File: src/rtl/bram_stream_reader_pkg.sv
// Shared types for the BRAM stream reader: FSM state encoding and the
// read-latency legality check.
package bram_stream_reader_pkg;

  typedef enum logic [1:0] {
    ST_IDLE  = 2'd0,
    ST_RUN   = 2'd1,
    ST_DRAIN = 2'd2,
    ST_DONE  = 2'd3
  } state_e;

  // Only RAMs with or without the optional output register are supported.
  function automatic bit read_latency_ok(input int lat);
    return (lat == 32'sd1) || (lat == 32'sd2);
  endfunction

endpackage

File: src/rtl/bram_stream_reader_skid_fifo.sv
// Register-based skid FIFO (width, depth) with push/pop/count, plus a
// simulation checker that flags a push into a full FIFO without a pop.
module skid_fifo #(
  parameter int  WIDTH = 32,
  parameter int  DEPTH = 2,
  localparam int CW    = $clog2(DEPTH + 32'sd1),
  localparam int PW    = (DEPTH > 32'sd1) ? $clog2(DEPTH) : 32'sd1
) (
  input  logic             clk,
  input  logic             rst_n,
  input  logic             push,
  input  logic [WIDTH-1:0] push_data,
  input  logic             pop,
  output logic [WIDTH-1:0] head_data,
  output logic [CW-1:0]    count,
  output logic             empty
);

  logic [WIDTH-1:0] mem_r [DEPTH];
  logic [PW-1:0]    rd_ptr_r;
  logic [PW-1:0]    wr_ptr_r;
  logic [CW-1:0]    count_r;
  logic             full_s;
  logic             push_ok_s;
  logic             pop_ok_s;

  // Pointers wrap explicitly because DEPTH is usually not a power of two.
  function automatic logic [PW-1:0] ptr_inc(input logic [PW-1:0] p);
    if (p == PW'(DEPTH - 32'sd1)) begin
      return {PW{1'b0}};
    end else begin
      return p + PW'(1'b1);
    end
  endfunction

  // Flag decode and head/count presentation.
  always_comb begin
    full_s    = (count_r == CW'(DEPTH));
    empty     = (count_r == {CW{1'b0}});
    pop_ok_s  = pop && !empty;
    push_ok_s = push && (!full_s || pop_ok_s);
    head_data = mem_r[rd_ptr_r];
    count     = count_r;
  end

  // Storage, pointers and occupancy count.
  always_ff @(posedge clk) begin
    if (!rst_n) begin
      for (int i = 0; i < DEPTH; i++) begin
        mem_r[i] <= {WIDTH{1'b0}};
      end
      rd_ptr_r <= {PW{1'b0}};
      wr_ptr_r <= {PW{1'b0}};
      count_r  <= {CW{1'b0}};
    end else begin
      if (push_ok_s) begin
        mem_r[wr_ptr_r] <= push_data;
        wr_ptr_r        <= ptr_inc(wr_ptr_r);
      end
      if (pop_ok_s) begin
        rd_ptr_r <= ptr_inc(rd_ptr_r);
      end
      case ({push_ok_s, pop_ok_s})
        2'b10:   count_r <= count_r + CW'(1'b1);
        2'b01:   count_r <= count_r - CW'(1'b1);
        default: count_r <= count_r;
      endcase
    end
  end

  skid_fifo_chk u_chk (
    .clk   (clk),
    .rst_n (rst_n),
    .push  (push),
    .pop   (pop_ok_s),
    .full  (full_s)
  );

endmodule

module skid_fifo_chk (
  input logic clk,
  input logic rst_n,
  input logic push,
  input logic pop,
  input logic full
);

  // A push into a full FIFO is only legal alongside a pop.
  always @(posedge clk) begin
    if (rst_n) begin
      a_no_overflow: assert (!(push && full && !pop));
    end
  end

endmodule

File: src/rtl/bram_stream_reader.sv
// Sequential BRAM read engine streaming a contiguous address range as
// valid/ready words. Optional o_last port: BRAM_STREAM_READER_LAST_EN.
module bram_stream_reader
  import bram_stream_reader_pkg::*;
#(
  parameter int  DATA_WIDTH   = 32,
  parameter int  DEPTH        = 65536,
  parameter int  READ_LATENCY = 1,
  localparam int AW           = $clog2(DEPTH)
) (
  input  logic                  clk,
  input  logic                  rst_n,
  input  logic                  start,
  input  logic [AW-1:0]         base_addr,
  input  logic [AW:0]           length,
  output logic                  busy,
  output logic                  done,
  output logic                  ram_rd_en,
  output logic [AW-1:0]         ram_rd_addr,
  input  logic [DATA_WIDTH-1:0] ram_rd_data,
  output logic [DATA_WIDTH-1:0] o_data,
  output logic                  o_valid,
  input  logic                  o_ready
`ifdef BRAM_STREAM_READER_LAST_EN
  ,
  output logic                  o_last
`endif
);

  localparam int FIFO_DEPTH = READ_LATENCY + 32'sd1;
  localparam int CW         = $clog2(FIFO_DEPTH + 32'sd1);
  localparam int OW         = 4;
`ifdef BRAM_STREAM_READER_LAST_EN
  localparam int FW         = DATA_WIDTH + 32'sd1;
`else
  localparam int FW         = DATA_WIDTH;
`endif

  state_e                  state_r;
  state_e                  state_s;
  logic [AW-1:0]           addr_r;
  logic [AW:0]             remain_r;
  logic [READ_LATENCY-1:0] inflight_r;
  logic                    issue_s;
  logic                    last_issue_s;
  logic                    pop_s;
  logic                    push_s;
  logic [OW-1:0]           inflight_cnt_s;
  logic [OW-1:0]           occ_s;
  logic [OW-1:0]           occ_after_pop_s;
  logic [CW-1:0]           fifo_cnt_s;
  logic                    fifo_empty_s;
  logic [FW-1:0]           push_word_s;
  logic [FW-1:0]           head_word_s;

  function automatic logic [AW-1:0] addr_inc(input logic [AW-1:0] a);
    if (a == AW'(DEPTH - 32'sd1)) begin
      return {AW{1'b0}};
    end else begin
      return a + AW'(1'b1);
    end
  endfunction

  // Occupancy and issue decision; occupancy counts words already promised a FIFO slot.
  always_comb begin
    inflight_cnt_s = {OW{1'b0}};
    for (int i = 0; i < READ_LATENCY; i++) begin
      inflight_cnt_s = inflight_cnt_s + OW'(inflight_r[i]);
    end
    pop_s           = !fifo_empty_s && o_ready;
    occ_s           = inflight_cnt_s + OW'(fifo_cnt_s);
    occ_after_pop_s = occ_s - OW'(pop_s);
    issue_s         = (state_r == ST_RUN) && (occ_after_pop_s < OW'(FIFO_DEPTH));
    last_issue_s    = issue_s && (remain_r == (AW+1)'(1'b1));
    push_s          = inflight_r[READ_LATENCY-1];
  end

  // FSM state register.
  always_ff @(posedge clk) begin
    if (!rst_n) begin
      state_r <= ST_IDLE;
    end else begin
      state_r <= state_s;
    end
  end

  // FSM next-state logic.
  always_comb begin
    state_s = state_r;
    case (state_r)
      ST_IDLE: begin
        if (start) begin
          if (length == {(AW+1){1'b0}}) begin
            state_s = ST_DONE;
          end else begin
            state_s = ST_RUN;
          end
        end else begin
          state_s = ST_IDLE;
        end
      end
      ST_RUN: begin
        if (last_issue_s) begin
          state_s = ST_DRAIN;
        end else begin
          state_s = ST_RUN;
        end
      end
      ST_DRAIN: begin
        if (occ_after_pop_s == {OW{1'b0}}) begin
          state_s = ST_DONE;
        end else begin
          state_s = ST_DRAIN;
        end
      end
      ST_DONE: state_s = ST_IDLE;
      default: state_s = ST_IDLE;
    endcase
  end

  // FSM and stream outputs.
  always_comb begin
    busy        = (state_r == ST_RUN) || (state_r == ST_DRAIN);
    done        = (state_r == ST_DONE);
    ram_rd_en   = issue_s;
    ram_rd_addr = addr_r;
    o_valid     = !fifo_empty_s;
    o_data      = head_word_s[DATA_WIDTH-1:0];
`ifdef BRAM_STREAM_READER_LAST_EN
    o_last      = head_word_s[DATA_WIDTH];
`endif
  end

  // Address/remaining counters and the issue-flag delay line matching RAM latency.
  always_ff @(posedge clk) begin
    if (!rst_n) begin
      addr_r     <= {AW{1'b0}};
      remain_r   <= {(AW+1){1'b0}};
      inflight_r <= {READ_LATENCY{1'b0}};
    end else begin
      if ((state_r == ST_IDLE) && start) begin
        addr_r   <= base_addr;
        remain_r <= length;
      end else if (issue_s) begin
        addr_r   <= addr_inc(addr_r);
        remain_r <= remain_r - (AW+1)'(1'b1);
      end
      inflight_r <= READ_LATENCY'({inflight_r, issue_s});
    end
  end

`ifdef BRAM_STREAM_READER_LAST_EN
  logic [READ_LATENCY-1:0] last_pipe_r;

  // Last-word marker delayed alongside the issue flag so it lands with its data.
  always_ff @(posedge clk) begin
    if (!rst_n) begin
      last_pipe_r <= {READ_LATENCY{1'b0}};
    end else begin
      last_pipe_r <= READ_LATENCY'({last_pipe_r, last_issue_s});
    end
  end

  // FIFO word carries the last marker above the data.
  always_comb begin
    push_word_s = {last_pipe_r[READ_LATENCY-1], ram_rd_data};
  end
`else
  // FIFO word is the raw RAM data.
  always_comb begin
    push_word_s = ram_rd_data;
  end
`endif

  skid_fifo #(
    .WIDTH (FW),
    .DEPTH (FIFO_DEPTH)
  ) u_skid (
    .clk       (clk),
    .rst_n     (rst_n),
    .push      (push_s),
    .push_data (push_word_s),
    .pop       (pop_s),
    .head_data (head_word_s),
    .count     (fifo_cnt_s),
    .empty     (fifo_empty_s)
  );

  bram_stream_reader_chk #(
    .READ_LATENCY (READ_LATENCY)
  ) u_chk (
    .clk (clk)
  );

endmodule

module bram_stream_reader_chk
  import bram_stream_reader_pkg::*;
#(
  parameter int READ_LATENCY = 1
) (
  input logic clk
);

  // RAM latency must be one of the supported build options.
  always @(posedge clk) begin
    a_latency_legal: assert (read_latency_ok(READ_LATENCY));
  end

endmodule
File: config.mk
export PLATFORM = ihp-sg13g2
export DESIGN_NAME = bram_stream_reader
export DESIGN_NICKNAME = d
export VERILOG_FILES = /design/src/rtl/bram_stream_reader_pkg.sv /design/src/rtl/bram_stream_reader_skid_fifo.sv /design/src/rtl/bram_stream_reader.sv
export SDC_FILE = /design/constraint.sdc
export NUM_CORES = 1
export LEC_CHECK = 0
export BUFFER_PORTS_ARGS = -buffer_cell sg13g2_buf_2
export CORE_UTILIZATION = 27
export DETAILED_ROUTE_END_ITERATION = 6
export PLACE_DENSITY = 0.56
export SLEW_MARGIN = 20
export SYNTH_ARGS = -nofsm -noshare
export SYNTH_HDL_FRONTEND = slang
export SYNTH_SLANG_ARGS = --single-unit
File: constraint.sdc
create_clock -name clk -period 1.6 [get_ports clk]
set_input_delay 0.16 -clock clk [delete_from_list [all_inputs] [get_ports clk]]
set_output_delay 0.16 -clock clk [all_outputs]
set_load 0.005 [all_outputs]
Word level (Yosys, flattened, before mapping):

Memory sizes are Yosys's and may differ from the RTL's. A register that Yosys moved wholly into a read port is not among the register bits.
Index checks and enable logic that the tools add are counted.

* latch bits: 0
* output and inout bits: 52
* register bits: 40
* memory bits (read-only): 0
* bits of input ports: 69
* bits in writable memories: 64
* word-level logic and storage cells: 64
* memories: 1

Memories
* u_skid.mem_r: words 2, width 32, read ports 1, clocked after Yosys merged registers in 1, write ports 2, RTL line bram_stream_reader_skid_fifo.sv:19 `logic [WIDTH-1:0] mem_r [DEPTH];`

* shift operators: 0
* add/sub/neg operators: 8
* eq/ne operators: 8
* bitwise logic cells: 0
* reductions and logical operators: 17
* magnitude comparators: 1
* multipliers: 0
* muxes and demuxes: 22
* div/mod/pow operators: 0

Operators by type and width (number)
* 16-bit two-way mux: 3
* 17-bit two-way mux: 2
* 32-bit two-way mux: 1
* 32-bit OR reduction: 1
* 17-bit by 1-bit == test with 1-bit output, second input constant: 1
* 17-bit zero test: 1
* 17-bit by 1-bit subtractor with 17-bit output, second input constant: 1
* 16-bit by 1-bit adder with 16-bit output, second input constant: 1
* 16-bit == test, second input constant: 1
* 1-bit two-way mux: 11
* 2-bit == test, second input constant: 4
* 2-bit one-hot mux with 4 select lines: 1
* 1-bit logical AND: 6
* 2-bit two-way mux: 3
* 2-bit by 1-bit == test with 1-bit output, second input constant: 2
* 2-bit zero test: 2
* 4-bit zero test: 1
* 4-bit by 2-bit less-than comparator with 1-bit output, second input constant: 1
* 2-bit one-hot mux with 2 select lines: 1
* 2-bit nonzero test: 2
* 3-bit by 1-bit subtractor with 4-bit output: 1
* 1-bit by 2-bit adder with 3-bit output: 1
* 1-bit adder, second input constant: 2
* 2-bit by 1-bit adder with 2-bit output, second input constant: 1
* other kinds (3): 5

Depth between registers and ports, before layout:

Gate-level depths: netlist of the first run.

* word-level depth: 11
* depth in mapped cells: 7
* depth with buffers taken out: 6

Modules after synthesis:

Synthesis of the first run repeated with hierarchy kept, for this count alone.

* cells, all modules: 691
* area total of the unflattened synthesis: 10523.4 µm²

By module, submodules not included
* skid_fifo: sequential area each 3380.2 µm², area each 5940.3 µm², times used 1, cells each 379
* bram_stream_reader: sequential area each 1763.6 µm², area each 4583.1 µm², times used 1, cells each 312

Least setup slack after synthesis of the first run:

Ideal clock, no wire load.

* kind: register to register
* from: register addr_r[2], in the netlist ram_rd_addr[2]
* to: register addr_r[12], in the netlist ram_rd_addr[12]
* stages on the path, launching flop included: 8
* arrival time: 1.039 ns
* setup slack: 0.441 ns
* required time: 1.480 ns
* path buffers: 2
* period minus slack after synthesis: 1.159 ns
* setup time: 0.120 ns
* path through: dfrbpq_1 and4_1 buf_2 and2_1 buf_2 nand4_1 or4_1 nand3_1

* longest elaborated chain between the ends: 4
* elaborated cells on any way between the ends: 5
* classes of those cells: add/sub (1); eq/ne (1); mux (3)

RTL lines
* from (decl): RTL line bram_stream_reader.sv:41 `logic [AW-1:0] addr_r;`
* from (signal assigned): RTL line bram_stream_reader.sv:137 `addr_r <= {AW{1'b0}};`
* from (signal assigned): RTL line bram_stream_reader.sv:142 `addr_r <= base_addr;`
* from (signal assigned): RTL line bram_stream_reader.sv:145 `addr_r <= addr_inc(addr_r);`
* 16-bit by 1-bit adder with 16-bit output / 16-bit == test (equally long branches): RTL line bram_stream_reader.sv:60, bram_stream_reader.sv:57
* 16-bit two-way mux (*): RTL line bram_stream_reader.sv:57 `if (a == AW'(DEPTH - 32'sd1)) begin`
* 16-bit two-way mux (*): RTL line bram_stream_reader.sv:144 `end else if (issue_s) begin`
* 16-bit two-way mux (*): RTL line bram_stream_reader.sv:141 `if ((state_r == ST_IDLE) && start) begin`

Every way passes the cells marked *; elsewhere a longest branch is shown, timed or not. The select of a mux whose other input is x is not followed.
A chain may end at the register's enable or synchronous reset.

==> impl_metrics.env, run 1 <==
export IMPL_status="finished, violations left"
export IMPL_violations="fanout limit"
export IMPL_switchingPower_mw=1.45
export IMPL_num_vias=5096
export IMPL_synth_cells=654
export IMPL_grt_max_degree=17
export IMPL_antenna_diode_count=0
export IMPL_worstPathMaxFanout=8
export IMPL_critical_path_top_delay_family="buffers and inverters"
export IMPL_clockPowerShare=0.323
export IMPL_dr_pass1_iters=6
export IMPL_power_leakage_nw=1570
export IMPL_rsz0062_at_grt="false"
export IMPL_wl_per_cell_microns=24.5
export IMPL_core_rowCount=51
export IMPL_required_ps=1760
export IMPL_fmax_mhz=718
export IMPL_finalCritPeriodShare=0.870
export IMPL_yosysWarnings=1
export IMPL_start_kind="register"
export IMPL_ys_ff_latch=105
export IMPL_crit_path_start="u_skid.count[0]$_SDFFE_PN0P_"
export IMPL_drt_vias_per_instance=5.36
export IMPL_finalMaxSlewViolations=0
export IMPL_period_minus_slack_ps=1390
export IMPL_grt_first_pass_wirelength_microns=36000
export IMPL_cts_tree="built"
export IMPL_total_power_mw=7.21
export IMPL_crit_path_cell_trace="inv_1 -> a21oi_1 -> nand3_1 -> buf_1 -> buf_1 -> o21ai_1"
export IMPL_antenna_found_initial=0
export IMPL_ir_drop_mv=8.81
export IMPL_setup_tns_ps=0
export IMPL_rr_startpoint="u_skid.count[0]$_SDFFE_PN0P_"
export IMPL_power_switching_share=0.201
export IMPL_h_tree_depth=4
export IMPL_hold_viol_final=0
export IMPL_grt_pass1_vias=5477
export IMPL_gp_congestion=0.541
export IMPL_ant_nets=0
export IMPL_power_combinational_fraction=0.130
export IMPL_layout_nets=1014
export IMPL_dp_hpwl_microns=18400
export IMPL_min_path_type="input pin to register"
export IMPL_endpoint_kind="register"
export IMPL_drive_gt1_frac=0.168
export IMPL_cts_buffers=17
export IMPL_synth_ff_type="dfrbpq_1"
export IMPL_cts_sinks=105
export IMPL_synth_area_leaders="dfrbpq_1, o21ai_1, nand2_1, mux2_1, nand3_1"
export IMPL_worstMarginPinSlew_ps=315
export IMPL_start_util=0.275
export IMPL_drc_errors=0
export IMPL_critical_path_class="register to register"
export IMPL_yosys_top_cells_count="nand2_1, dfrbpq_1, o21ai_1, inv_1, nand3_1"
export IMPL_io_pins=121
export IMPL_syn_to_final_growth_pct=30.2
export IMPL_coreArea_sq_um=37800
export IMPL_max_slew_margin=0.874
export IMPL_fp_dieArea_sq_um=53400
export IMPL_track_usage=0.0585
export IMPL_powerDensity_nw_per_um2=533
export IMPL_cts_buffer_depth=2
export IMPL_clockRootBuffer="buf_8"
export IMPL_cpMostUsedCell="buf_1"
export IMPL_ys_types=38
export IMPL_die_h_microns=231
export IMPL_drt_iter0_markers=163
export IMPL_fin_util=0.358
export IMPL_cpMaxStageDelayCell="buf_1"
export IMPL_netlist_area_sq_um=10400
export IMPL_min_from="ram_rd_data[8]"
export IMPL_globalRouteOverflowTotal=0
export IMPL_internal_power_mw=5.76
export IMPL_nWellTaps=0
export IMPL_die_w_microns=231
export IMPL_drt_total_wl_microns=23300
export IMPL_clock_skew_ps=12.6
export IMPL_p_seq_frac=0.547
export IMPL_critPathMaxStageDelay_ps=230
export IMPL_clk_pin_slew_ps=30
export IMPL_syn_avg_cell_area_sq_um=15.9
export IMPL_crit_buf_inv=3
export IMPL_drv_fanout=1
export IMPL_setup_viol=0
export IMPL_yosysSeqAreaShare=0.495
export IMPL_maxCapViolCount=0
export IMPL_synth_top_area_cell="dfrbpq_1"
export IMPL_io_buffers=120
export IMPL_arrival_ps=1550
export IMPL_yosysMostFrequentCell="nand2_1"
export IMPL_synth_top_area_frac=0.495
export IMPL_clock_latency_ps=310
-- kinds of logic (layout without fill, tap and decap cells) --
| group | after synthesis | count (layout) | share of synthesized area |
|---|---|---|---|
| AO/OA/AOI/OAI | 143 | 143 | 0.135 |
| AND/OR/NAND/NOR | 271 | 271 | 0.238 |
| other | 1 | 105 | 0.000698 |
| flip-flops | 105 | 105 | 0.495 |
| buffers and inverters | 96 | 288 | 0.0664 |
| XOR/XNOR | 3 | 3 | 0.00419 |
| multiplexers | 35 | 35 | 0.0613 |
-- state kept, by name, summed over array words and instances, names as in the netlist, named ones only --
name             cells
ram_rd_addr         16
u_skid.mem_r        64
u_skid.count         2
remain_r            17
inflight_r           1
u_skid.rd_ptr_r      1
u_skid.wr_ptr_r      1
state_r              2
-- area by class of cell --
cell class / instances / area, sq um
inverter: 45 / 247
sequential: 105 / 5140
tie: 105 / 762
multi-input combinational: 452 / 4550
fill: 2484 / 24200
timing repair buffer: 219 / 2040
clock buffer: 17 / 749
clock inverter: 7 / 38.1
-- worst paths after layout --
check                                      endpoint  slack [ps]  depth (start not counted)
setup / recovery   u_skid.mem_r[0][5]$_SDFFCE_PN0P_         210                          6
hold / removal     u_skid.mem_r[1][8]$_SDFFCE_PN0P_          30                          3
setup reg to reg   u_skid.mem_r[0][5]$_SDFFCE_PN0P_         210                          6
hold reg to reg   u_skid.mem_r[0][29]$_SDFFCE_PN0P_         280                          2
-- stage by stage --
step | hold WS, ps | cell area [sq um] | setup slack, ps | instances
2_1_floorplan | 256 | 11100 | 441 | 758
3_3_place_gp | 270 | 12400 | 230 | 904
3_5_place_dp | 275 | 12400 | 196 | 904
4_1_cts | 1.59 | 13400 | 190 | 945
5_1_grt | -2.86 | 13500 | 35.5 | 950
6_report | 29.5 | 13500 | 208 | 950
-- cells in the final DEF (no fill, tap or decap), drive strengths merged --
cell type    netlist  routed
nor3              19      19
nand2            112     112
dfrbpq           105     105
buf               51     214
a221oi             9       9
nor2b              4       4
or2                4       4
a22oi              6       6
xor2               1       1
or3                1       1
mux2              35      35
nand4             10      10
tiehi              1     105
and3              15      15
inv               45      52
a21o              10      10
dlygate4sd3        0      22
nor4              10      10
or4                7       7
nand3             39      39
a21oi             21      21
and4               8       8
o21ai             97      97
xnor2              2       2
nor2              22      22
and2               9       9
nand2b            11      11
-- worst reg2reg max path, stage by stage, from the launching register on --
cell and delay [ps]:
dfrbpq_1 220, inv_1 90, a21oi_1 170, nand3_1 210, buf_1 230, buf_1 210
o21ai_1 120
-- power by group through the flow --
stage               sequential (mW)  clock, mW  combinational [mW]
detailed placement             3.98          0               0.904
finish                         3.94       2.33               0.936
floorplan                      3.94          0               0.589
CTS                            3.94       2.39               0.934
global placement               3.98          0               0.900
global route                   3.96       2.52                1.04
-- metal layers --
layer / vias up / global-route usage / wire, microns
Metal1: 2825 / - / -
Metal2: 2246 / 0.133 / 11800
Metal3: 25 / 0.104 / 11500
Metal4: 0 / 0.000162 / 67
Metal5: - / 0 / 0
-- repair_timing --
action                     4_1_cts  5_1_grt
setup endpoints to repair        0        0
hold endpoints to repair        19        6
setup buffers                    0        0
hold buffers                    17        5
gates resized for setup          0        0
No activity file was read; power rests on OpenSTA's default activity.
==> run 2, diff against run 1 <==
--- a/config.mk
+++ b/config.mk
@@ -5,6 +5,7 @@
 export SDC_FILE = /design/constraint.sdc
 export NUM_CORES = 1
 export LEC_CHECK = 0
+export ABC_AREA = 1
 export BUFFER_PORTS_ARGS = -buffer_cell sg13g2_buf_2
 export CORE_UTILIZATION = 27
 export DETAILED_ROUTE_END_ITERATION = 6
==> run 2 against run 1 <==
- first-iteration DRC count is 15% lower
- largest cell class unchanged
- the run still ends with fanout limit unresolved
- maximum frequency down 6.4%
- sequential share of layout area up 3.5 points
- die area is 6.8% lower
- sequential power down 4%
==> impl_metrics.env, run 2 <==
export IMPL_max_slew_margin=0.828
export IMPL_worstPathMaxFanout=4
export IMPL_globalRouteOverflowTotal=0
export IMPL_powerDensity_nw_per_um2=539
export IMPL_core_rowCount=49
export IMPL_top_register="u_skid.mem_r"
export IMPL_synth_ff_type="dfrbpq_1"
export IMPL_cts_sinks=105
export IMPL_start_util=0.275
export IMPL_largest_register_ffs=64
export IMPL_crit_buf_inv=2
export IMPL_final_common_cell="buf_2"
export IMPL_setup_viol=0
export IMPL_critical_path_class="register to register"
export IMPL_min_path_type="input pin to register"
export IMPL_reg2regPathDepth=11
export IMPL_fmax_mhz=673
export IMPL_violations="fanout limit"
export IMPL_drt_iter0_markers=138
export IMPL_io_buffers=120
export IMPL_drt_vias_per_instance=5.22
export IMPL_antenna_diode_count=0
export IMPL_finalCritPeriodShare=0.929
export IMPL_antenna_found_initial=0
export IMPL_setup_tns_ps=0
export IMPL_ant_nets=0
export IMPL_cp_depth=11
export IMPL_hold_viol_final=0
export IMPL_status="finished, violations left"
export IMPL_endpoint_kind="register"
export IMPL_yosys_top_cells_count="dfrbpq_1, nand2_1, o21ai_1, inv_1, a21oi_1"
export IMPL_power_leakage_nw=1450
export IMPL_cts_tree="built"
export IMPL_critical_path_top_delay_family="simple AND/OR/NAND/NOR gates"
export IMPL_ys_types=33
export IMPL_clockRootBuffer="buf_8"
export IMPL_holdWs_ps=54.6
export IMPL_netlist_area_sq_um=9560
export IMPL_hold_buffers=0
export IMPL_coreArea_sq_um=34800
export IMPL_wl_per_cell_microns=23.7
export IMPL_layout_nets=927
export IMPL_arrival_ps=1660
export IMPL_ir_drop_mv=12.9
export IMPL_maxCapViolCount=0
export IMPL_total_power_mw=6.69
export IMPL_drt_total_wl_microns=20400
export IMPL_num_vias=4508
export IMPL_cpMaxStageDelayCell="dfrbpq_2"
export IMPL_clock_latency_ps=300
export IMPL_dp_slack_ps=134
export IMPL_yosysWarnings=1
export IMPL_cts_buffers=17
export IMPL_h_tree_depth=4
export IMPL_grt_max_degree=17
export IMPL_syn_to_final_growth_pct=29.7
export IMPL_grt_pass1_vias=4881
export IMPL_synth_top_area_cell="dfrbpq_1"
export IMPL_track_usage=0.0550
export IMPL_drv_fanout=1
export IMPL_crit_path_cell_trace="nand2_2 -> nor3_2 -> nand4_1 -> nor3_2 -> buf_1 -> nand2_1 -> nor2_1 -> nand4_1 -> buf_1 -> nand3_1 -> a21oi_1"
export IMPL_dp_hpwl_microns=16100
export IMPL_finalMaxSlewViolations=0
export IMPL_grt_first_pass_wirelength_microns=31400
export IMPL_syn_avg_cell_area_sq_um=16.2
export IMPL_die_w_microns=223
export IMPL_yosysMostFrequentCell="dfrbpq_1"
export IMPL_yosysSeqAreaShare=0.538
export IMPL_synth_top_area_frac=0.538
export IMPL_layout_common_cells="buf_2, tiehi, nand2_1, dfrbpq_1, o21ai_1"
export IMPL_drc_errors=0
export IMPL_worstMarginPinSlew_ps=430
export IMPL_critPathMaxStageDelay_ps=200
export IMPL_clk_pin_slew_ps=30
export IMPL_required_ps=1770
export IMPL_die_h_microns=223
export IMPL_drive_gt1_frac=0.199
export IMPL_n_fill_cell=2302
export IMPL_fp_dieArea_sq_um=49800
export IMPL_whs_path_depth=3
export IMPL_dr_pass1_iters=4
export IMPL_cts_buffer_depth=2
export IMPL_rsz0062_at_grt="true"
export IMPL_ys_ff_latch=105
export IMPL_start_kind="register"
export IMPL_setup_slack_ps=113
export IMPL_nWellTaps=0
export IMPL_gp_congestion=0.556
export IMPL_io_pins=121
export IMPL_period_minus_slack_ps=1490
export IMPL_synth_area_leaders="dfrbpq_1, o21ai_1, nand2_1, mux2_1, inv_1"
export IMPL_synth_cells=590
export IMPL_clock_skew_ps=4.40
export IMPL_fin_util=0.357
## run 2: cell count changes after synthesis, sizes merged, moves of 8 or more
cell,delta
nor2,+13
inv,+25
buf,-20
and4,-8
a21oi,+18
nand3,-27
a21o,-9
and3,-12
## run 2: logic make-up (layout without fill, tap and decap cells)
kind of cell | Yosys count | in the layout | share of synthesized area
multiplexers | 32 | 32 | 0.0607
AND/OR/NAND/NOR | 194 | 194 | 0.168
AO/OA/AOI/OAI | 145 | 145 | 0.144
buffers and inverters | 102 | 271 | 0.0717
XOR/XNOR | 11 | 11 | 0.0167
flip-flops | 105 | 105 | 0.538
other | 1 | 105 | 0.000759
## run 2: path summary, 6_finish.rpt
kind,startpoint,endpoint,slack [ps]
max,ram_rd_addr[0]$_SDFFE_PN0P_,ram_rd_addr[12]$_SDFFE_PN0P_,110
min,base_addr[12],ram_rd_addr[12]$_SDFFE_PN0P_,50
min reg2reg,u_skid.mem_r[1][13]$_SDFFCE_PN0P_,u_skid.mem_r[1][13]$_SDFFCE_PN0P_,290
max reg2reg,ram_rd_addr[0]$_SDFFE_PN0P_,ram_rd_addr[12]$_SDFFE_PN0P_,110
## run 2: timing repair
action                                  in CTS  in global routing
gates resized for setup                      1                  7
endpoints found under the setup margin       1                  3
setup buffers                                0                  7
pin swaps                                    0                  4
## run 2: power breakdown
part	switching [mW]	internal (mW)	total [mW]
Combinational	0.330	0.253	0.584
Sequential	0.0713	3.73	3.80
Clock	0.793	1.51	2.30
Total	1.19	5.49	6.69
## run 2: per-layer routing
layer | global-route usage | up-vias | wire (microns)
Metal1 | - | 2477 | -
Metal2 | 0.125 | 2001 | 10200
Metal3 | 0.0971 | 28 | 10100
Metal4 | 0 | 2 | 106
Metal5 | 0 | - | 2
## run 2: layout make-up
type	count	area [sq um]	area share
Clock inverter	7	38.1	0.00307
Multi-Input combinational cell	382	3730	0.301
Sequential cell	105	5150	0.415
Inverter	70	388	0.0313
Clock buffer	17	749	0.0604
Tie cell	105	762	0.0615
Timing Repair Buffer	177	1580	0.127
## run 2: worst reg2reg max path, stage by stage (launching register included)
cell      delay (ps)
dfrbpq_2         200
nand2_2           70
nor3_2            90
nand4_1          160
nor3_2           170
buf_1            120
nand2_1           70
nor2_1            90
nand4_1          170
buf_1            120
nand3_1           50
a21oi_1           60
## run 2: metrics by stage
step / area, sq um / instances
floorplan: 10300 / 694
global placement: 11500 / 832
detailed placement: 11500 / 832
CTS: 12300 / 856
global route: 12400 / 863
finish: 12400 / 863
==> run 3, diff against run 2 <==
--- a/config.mk
+++ b/config.mk
@@ -10,6 +10,7 @@
 export CORE_UTILIZATION = 27
 export DETAILED_ROUTE_END_ITERATION = 6
 export PLACE_DENSITY = 0.56
+export REMOVE_ABC_BUFFERS = 1
 export SLEW_MARGIN = 20
 export SYNTH_ARGS = -nofsm -noshare
 export SYNTH_HDL_FRONTEND = slang
==> run 3 against run 2 <==
- the flow still finishes with violations (fanout limit)
- sequential cell count unchanged
- clock-buffer cell count unchanged
- cell count up 0.23%
- total power up 0.30%
- highest routed layer is now Metal4
- clock skew up 6.7 ps
- worst setup slack better by 14 ps
==> impl_metrics.env, run 3 (synthesized netlist as in run 2, its figures left out) <==
export IMPL_ir_drop_mv=8.57
export IMPL_drive_gt1_frac=0.194
export IMPL_dp_slack_ps=91.1
export IMPL_cts_buffers=17
export IMPL_violations="fanout limit"
export IMPL_io_pins=121
export IMPL_layout_nets=929
export IMPL_cts_tree="built"
export IMPL_h_tree_depth=4
export IMPL_worst_r2r_endpoint="ram_rd_addr[14]$_SDFFE_PN0P_"
export IMPL_powerDensity_nw_per_um2=542
export IMPL_drc_errors=0
export IMPL_min_to="u_skid.mem_r[0][16]$_SDFFCE_PN0P_"
export IMPL_cts_sinks=105
export IMPL_required_ps=1780
export IMPL_largest_register_ffs=64
export IMPL_rsz0062_at_grt="true"
export IMPL_hold_viol_final=0
export IMPL_rr_startpoint="ram_rd_addr[0]$_SDFFE_PN0P_"
export IMPL_ant_nets=0
export IMPL_drt_vias_per_instance=5.22
export IMPL_arrival_ps=1650
export IMPL_whs_path_depth=3
export IMPL_clock_skew_ps=11.1
export IMPL_finalCritPeriodShare=0.920
export IMPL_start_util=0.275
export IMPL_final_common_cell="buf_2"
export IMPL_min_path_type="input pin to register"
export IMPL_top_register="u_skid.mem_r"
export IMPL_drt_iter0_markers=169
export IMPL_clock_latency_ps=310
export IMPL_reg2regPathDepth=10
export IMPL_power_leakage_nw=1450
export IMPL_cts_buffer_depth=2
export IMPL_n_fill_cell=2295
export IMPL_dpl_cell_area_sq_um=11500
export IMPL_wl_per_cell_microns=24.2
export IMPL_coreArea_sq_um=34800
export IMPL_track_usage=0.0557
export IMPL_critical_path_class="register to register"
export IMPL_min_from="ram_rd_data[16]"
export IMPL_drt_total_wl_microns=20900
export IMPL_period_minus_slack_ps=1470
export IMPL_dp_hpwl_microns=16600
export IMPL_hold_buffers=0
export IMPL_io_buffers=120
export IMPL_final_seq_area_sq_um=5140
export IMPL_dr_pass1_iters=4
export IMPL_grt_max_degree=17
export IMPL_fmax_mhz=679
export IMPL_grt_pass1_vias=4787
export IMPL_drv_fanout=1
export IMPL_status="finished, violations left"
export IMPL_fp_dieArea_sq_um=49800
export IMPL_critPathMaxStageDelay_ps=220
export IMPL_antenna_found_initial=0
export IMPL_cpMaxStageDelayCell="dfrbpq_1"
export IMPL_multi_input_area_sq_um=3740
export IMPL_nWellTaps=0
export IMPL_die_h_microns=223
export IMPL_crit_path_cell_trace="nand2_2 -> nor3_2 -> nand4_1 -> nor3_2 -> nand4_1 -> nor3_2 -> buf_1 -> a21oi_1 -> o21ai_1 -> a21oi_1"
export IMPL_cpMostUsedCell="nor3_2"
export IMPL_core_rowCount=49
export IMPL_clockRootBuffer="buf_8"
export IMPL_die_w_microns=223
export IMPL_gp_congestion=0.546
export IMPL_layout_common_cells="buf_2, dfrbpq_1, tiehi, nand2_1, o21ai_1"
export IMPL_syn_to_final_growth_pct=29.5
export IMPL_setup_slack_ps=127
export IMPL_finalInstanceArea_sq_um=12400
export IMPL_setup_viol=0
export IMPL_globalRouteOverflowTotal=0
export IMPL_num_vias=4519
export IMPL_worstMarginPinSlew_ps=399
export IMPL_max_slew_margin=0.841
export IMPL_maxCapViolCount=0
export IMPL_clk_pin_slew_ps=30
export IMPL_finalMaxSlewViolations=0
export IMPL_antenna_diode_count=0
export IMPL_start_kind="register"
export IMPL_r2r_setup_slack_ps=130
export IMPL_endpoint_kind="register"
export IMPL_grt_first_pass_wirelength_microns=31300
export IMPL_worstPathMaxFanout=4
## run 3: cell count changes in the layout (fill, tap and decap cells not counted)
cell / change
buf_1: +2
buf_4: +3
buf_8: -3
dfrbpq_1: +4
dfrbpq_2: -4
inv_1: +1
inv_2: -1
nor3_1: -1
nor3_2: +1
## run 3: worst max-delay path: cells and delay by family, from the launching register on
kind | cells | cell delay [ps]
buf+inv | 1 | 110
simple gates | 6 | 850
compound gates | 3 | 180
flops | 1 | 220
## run 3: report_power, final
group,total (mW),switching (mW),internal (mW)
registers,3.80,0.0705,3.73
logic,0.589,0.338,0.251
clock network,2.32,0.810,1.51
total,6.71,1.22,5.49
## run 3: layout make-up
type	count	share of cell area
Clock buffer	17	0.0605
Timing Repair Buffer	179	0.126
Inverter	70	0.0312
Tie cell	105	0.0615
Multi-Input combinational cell	382	0.302
Sequential cell	105	0.415
Clock inverter	7	0.00308
## run 3: timing repair
| action | 4_1_cts | 5_1_grt |
|---|---|---|
| hold endpoints to repair | 0 | 0 |
| setup buffers | 0 | 6 |
| setup endpoints to repair | 0 | 6 |
| gates resized for setup | 0 | 3 |
## run 3: stage by stage
step	util	power [mW]	setup TNS, ps	hold slack, ps	instances
2_1_floorplan	-	4.13	-1610	247	662
3_3_place_gp	0.332	4.41	0	277	835
3_5_place_dp	0.332	4.41	0	281	835
4_1_cts	0.355	6.77	0	28.6	859
5_1_grt	0.356	6.95	-14.2	6.41	865
6_report	0.356	6.71	0	46.3	865
## run 3: how the worst max path moves through the flow
stage | from | cells after the start | slack (ps) | end
2_1_floorplan | u_skid.count[1]$_SDFFE_PN0P_ | 9 | -240 | remain_r[6]$_SDFFE_PN0P_
3_3_place_gp | remain_r[0]$_SDFFE_PN0P_ | 13 | 130 | remain_r[16]$_SDFFE_PN0P_
3_5_place_dp | remain_r[0]$_SDFFE_PN0P_ | 13 | 90 | remain_r[16]$_SDFFE_PN0P_
4_1_cts | remain_r[0]$_SDFFE_PN0P_ | 13 | 80 | remain_r[16]$_SDFFE_PN0P_
5_1_grt | ram_rd_addr[0]$_SDFFE_PN0P_ | 10 | -10 | ram_rd_addr[14]$_SDFFE_PN0P_
6_report | ram_rd_addr[0]$_SDFFE_PN0P_ | 10 | 130 | ram_rd_addr[14]$_SDFFE_PN0P_
## run 3: routing by layer
layer	track usage	wire, microns	vias up
Metal5	0	0	-
Metal4	0	265	0
Metal3	0.0998	10400	47
Metal2	0.125	10300	1989
Metal1	-	-	2483
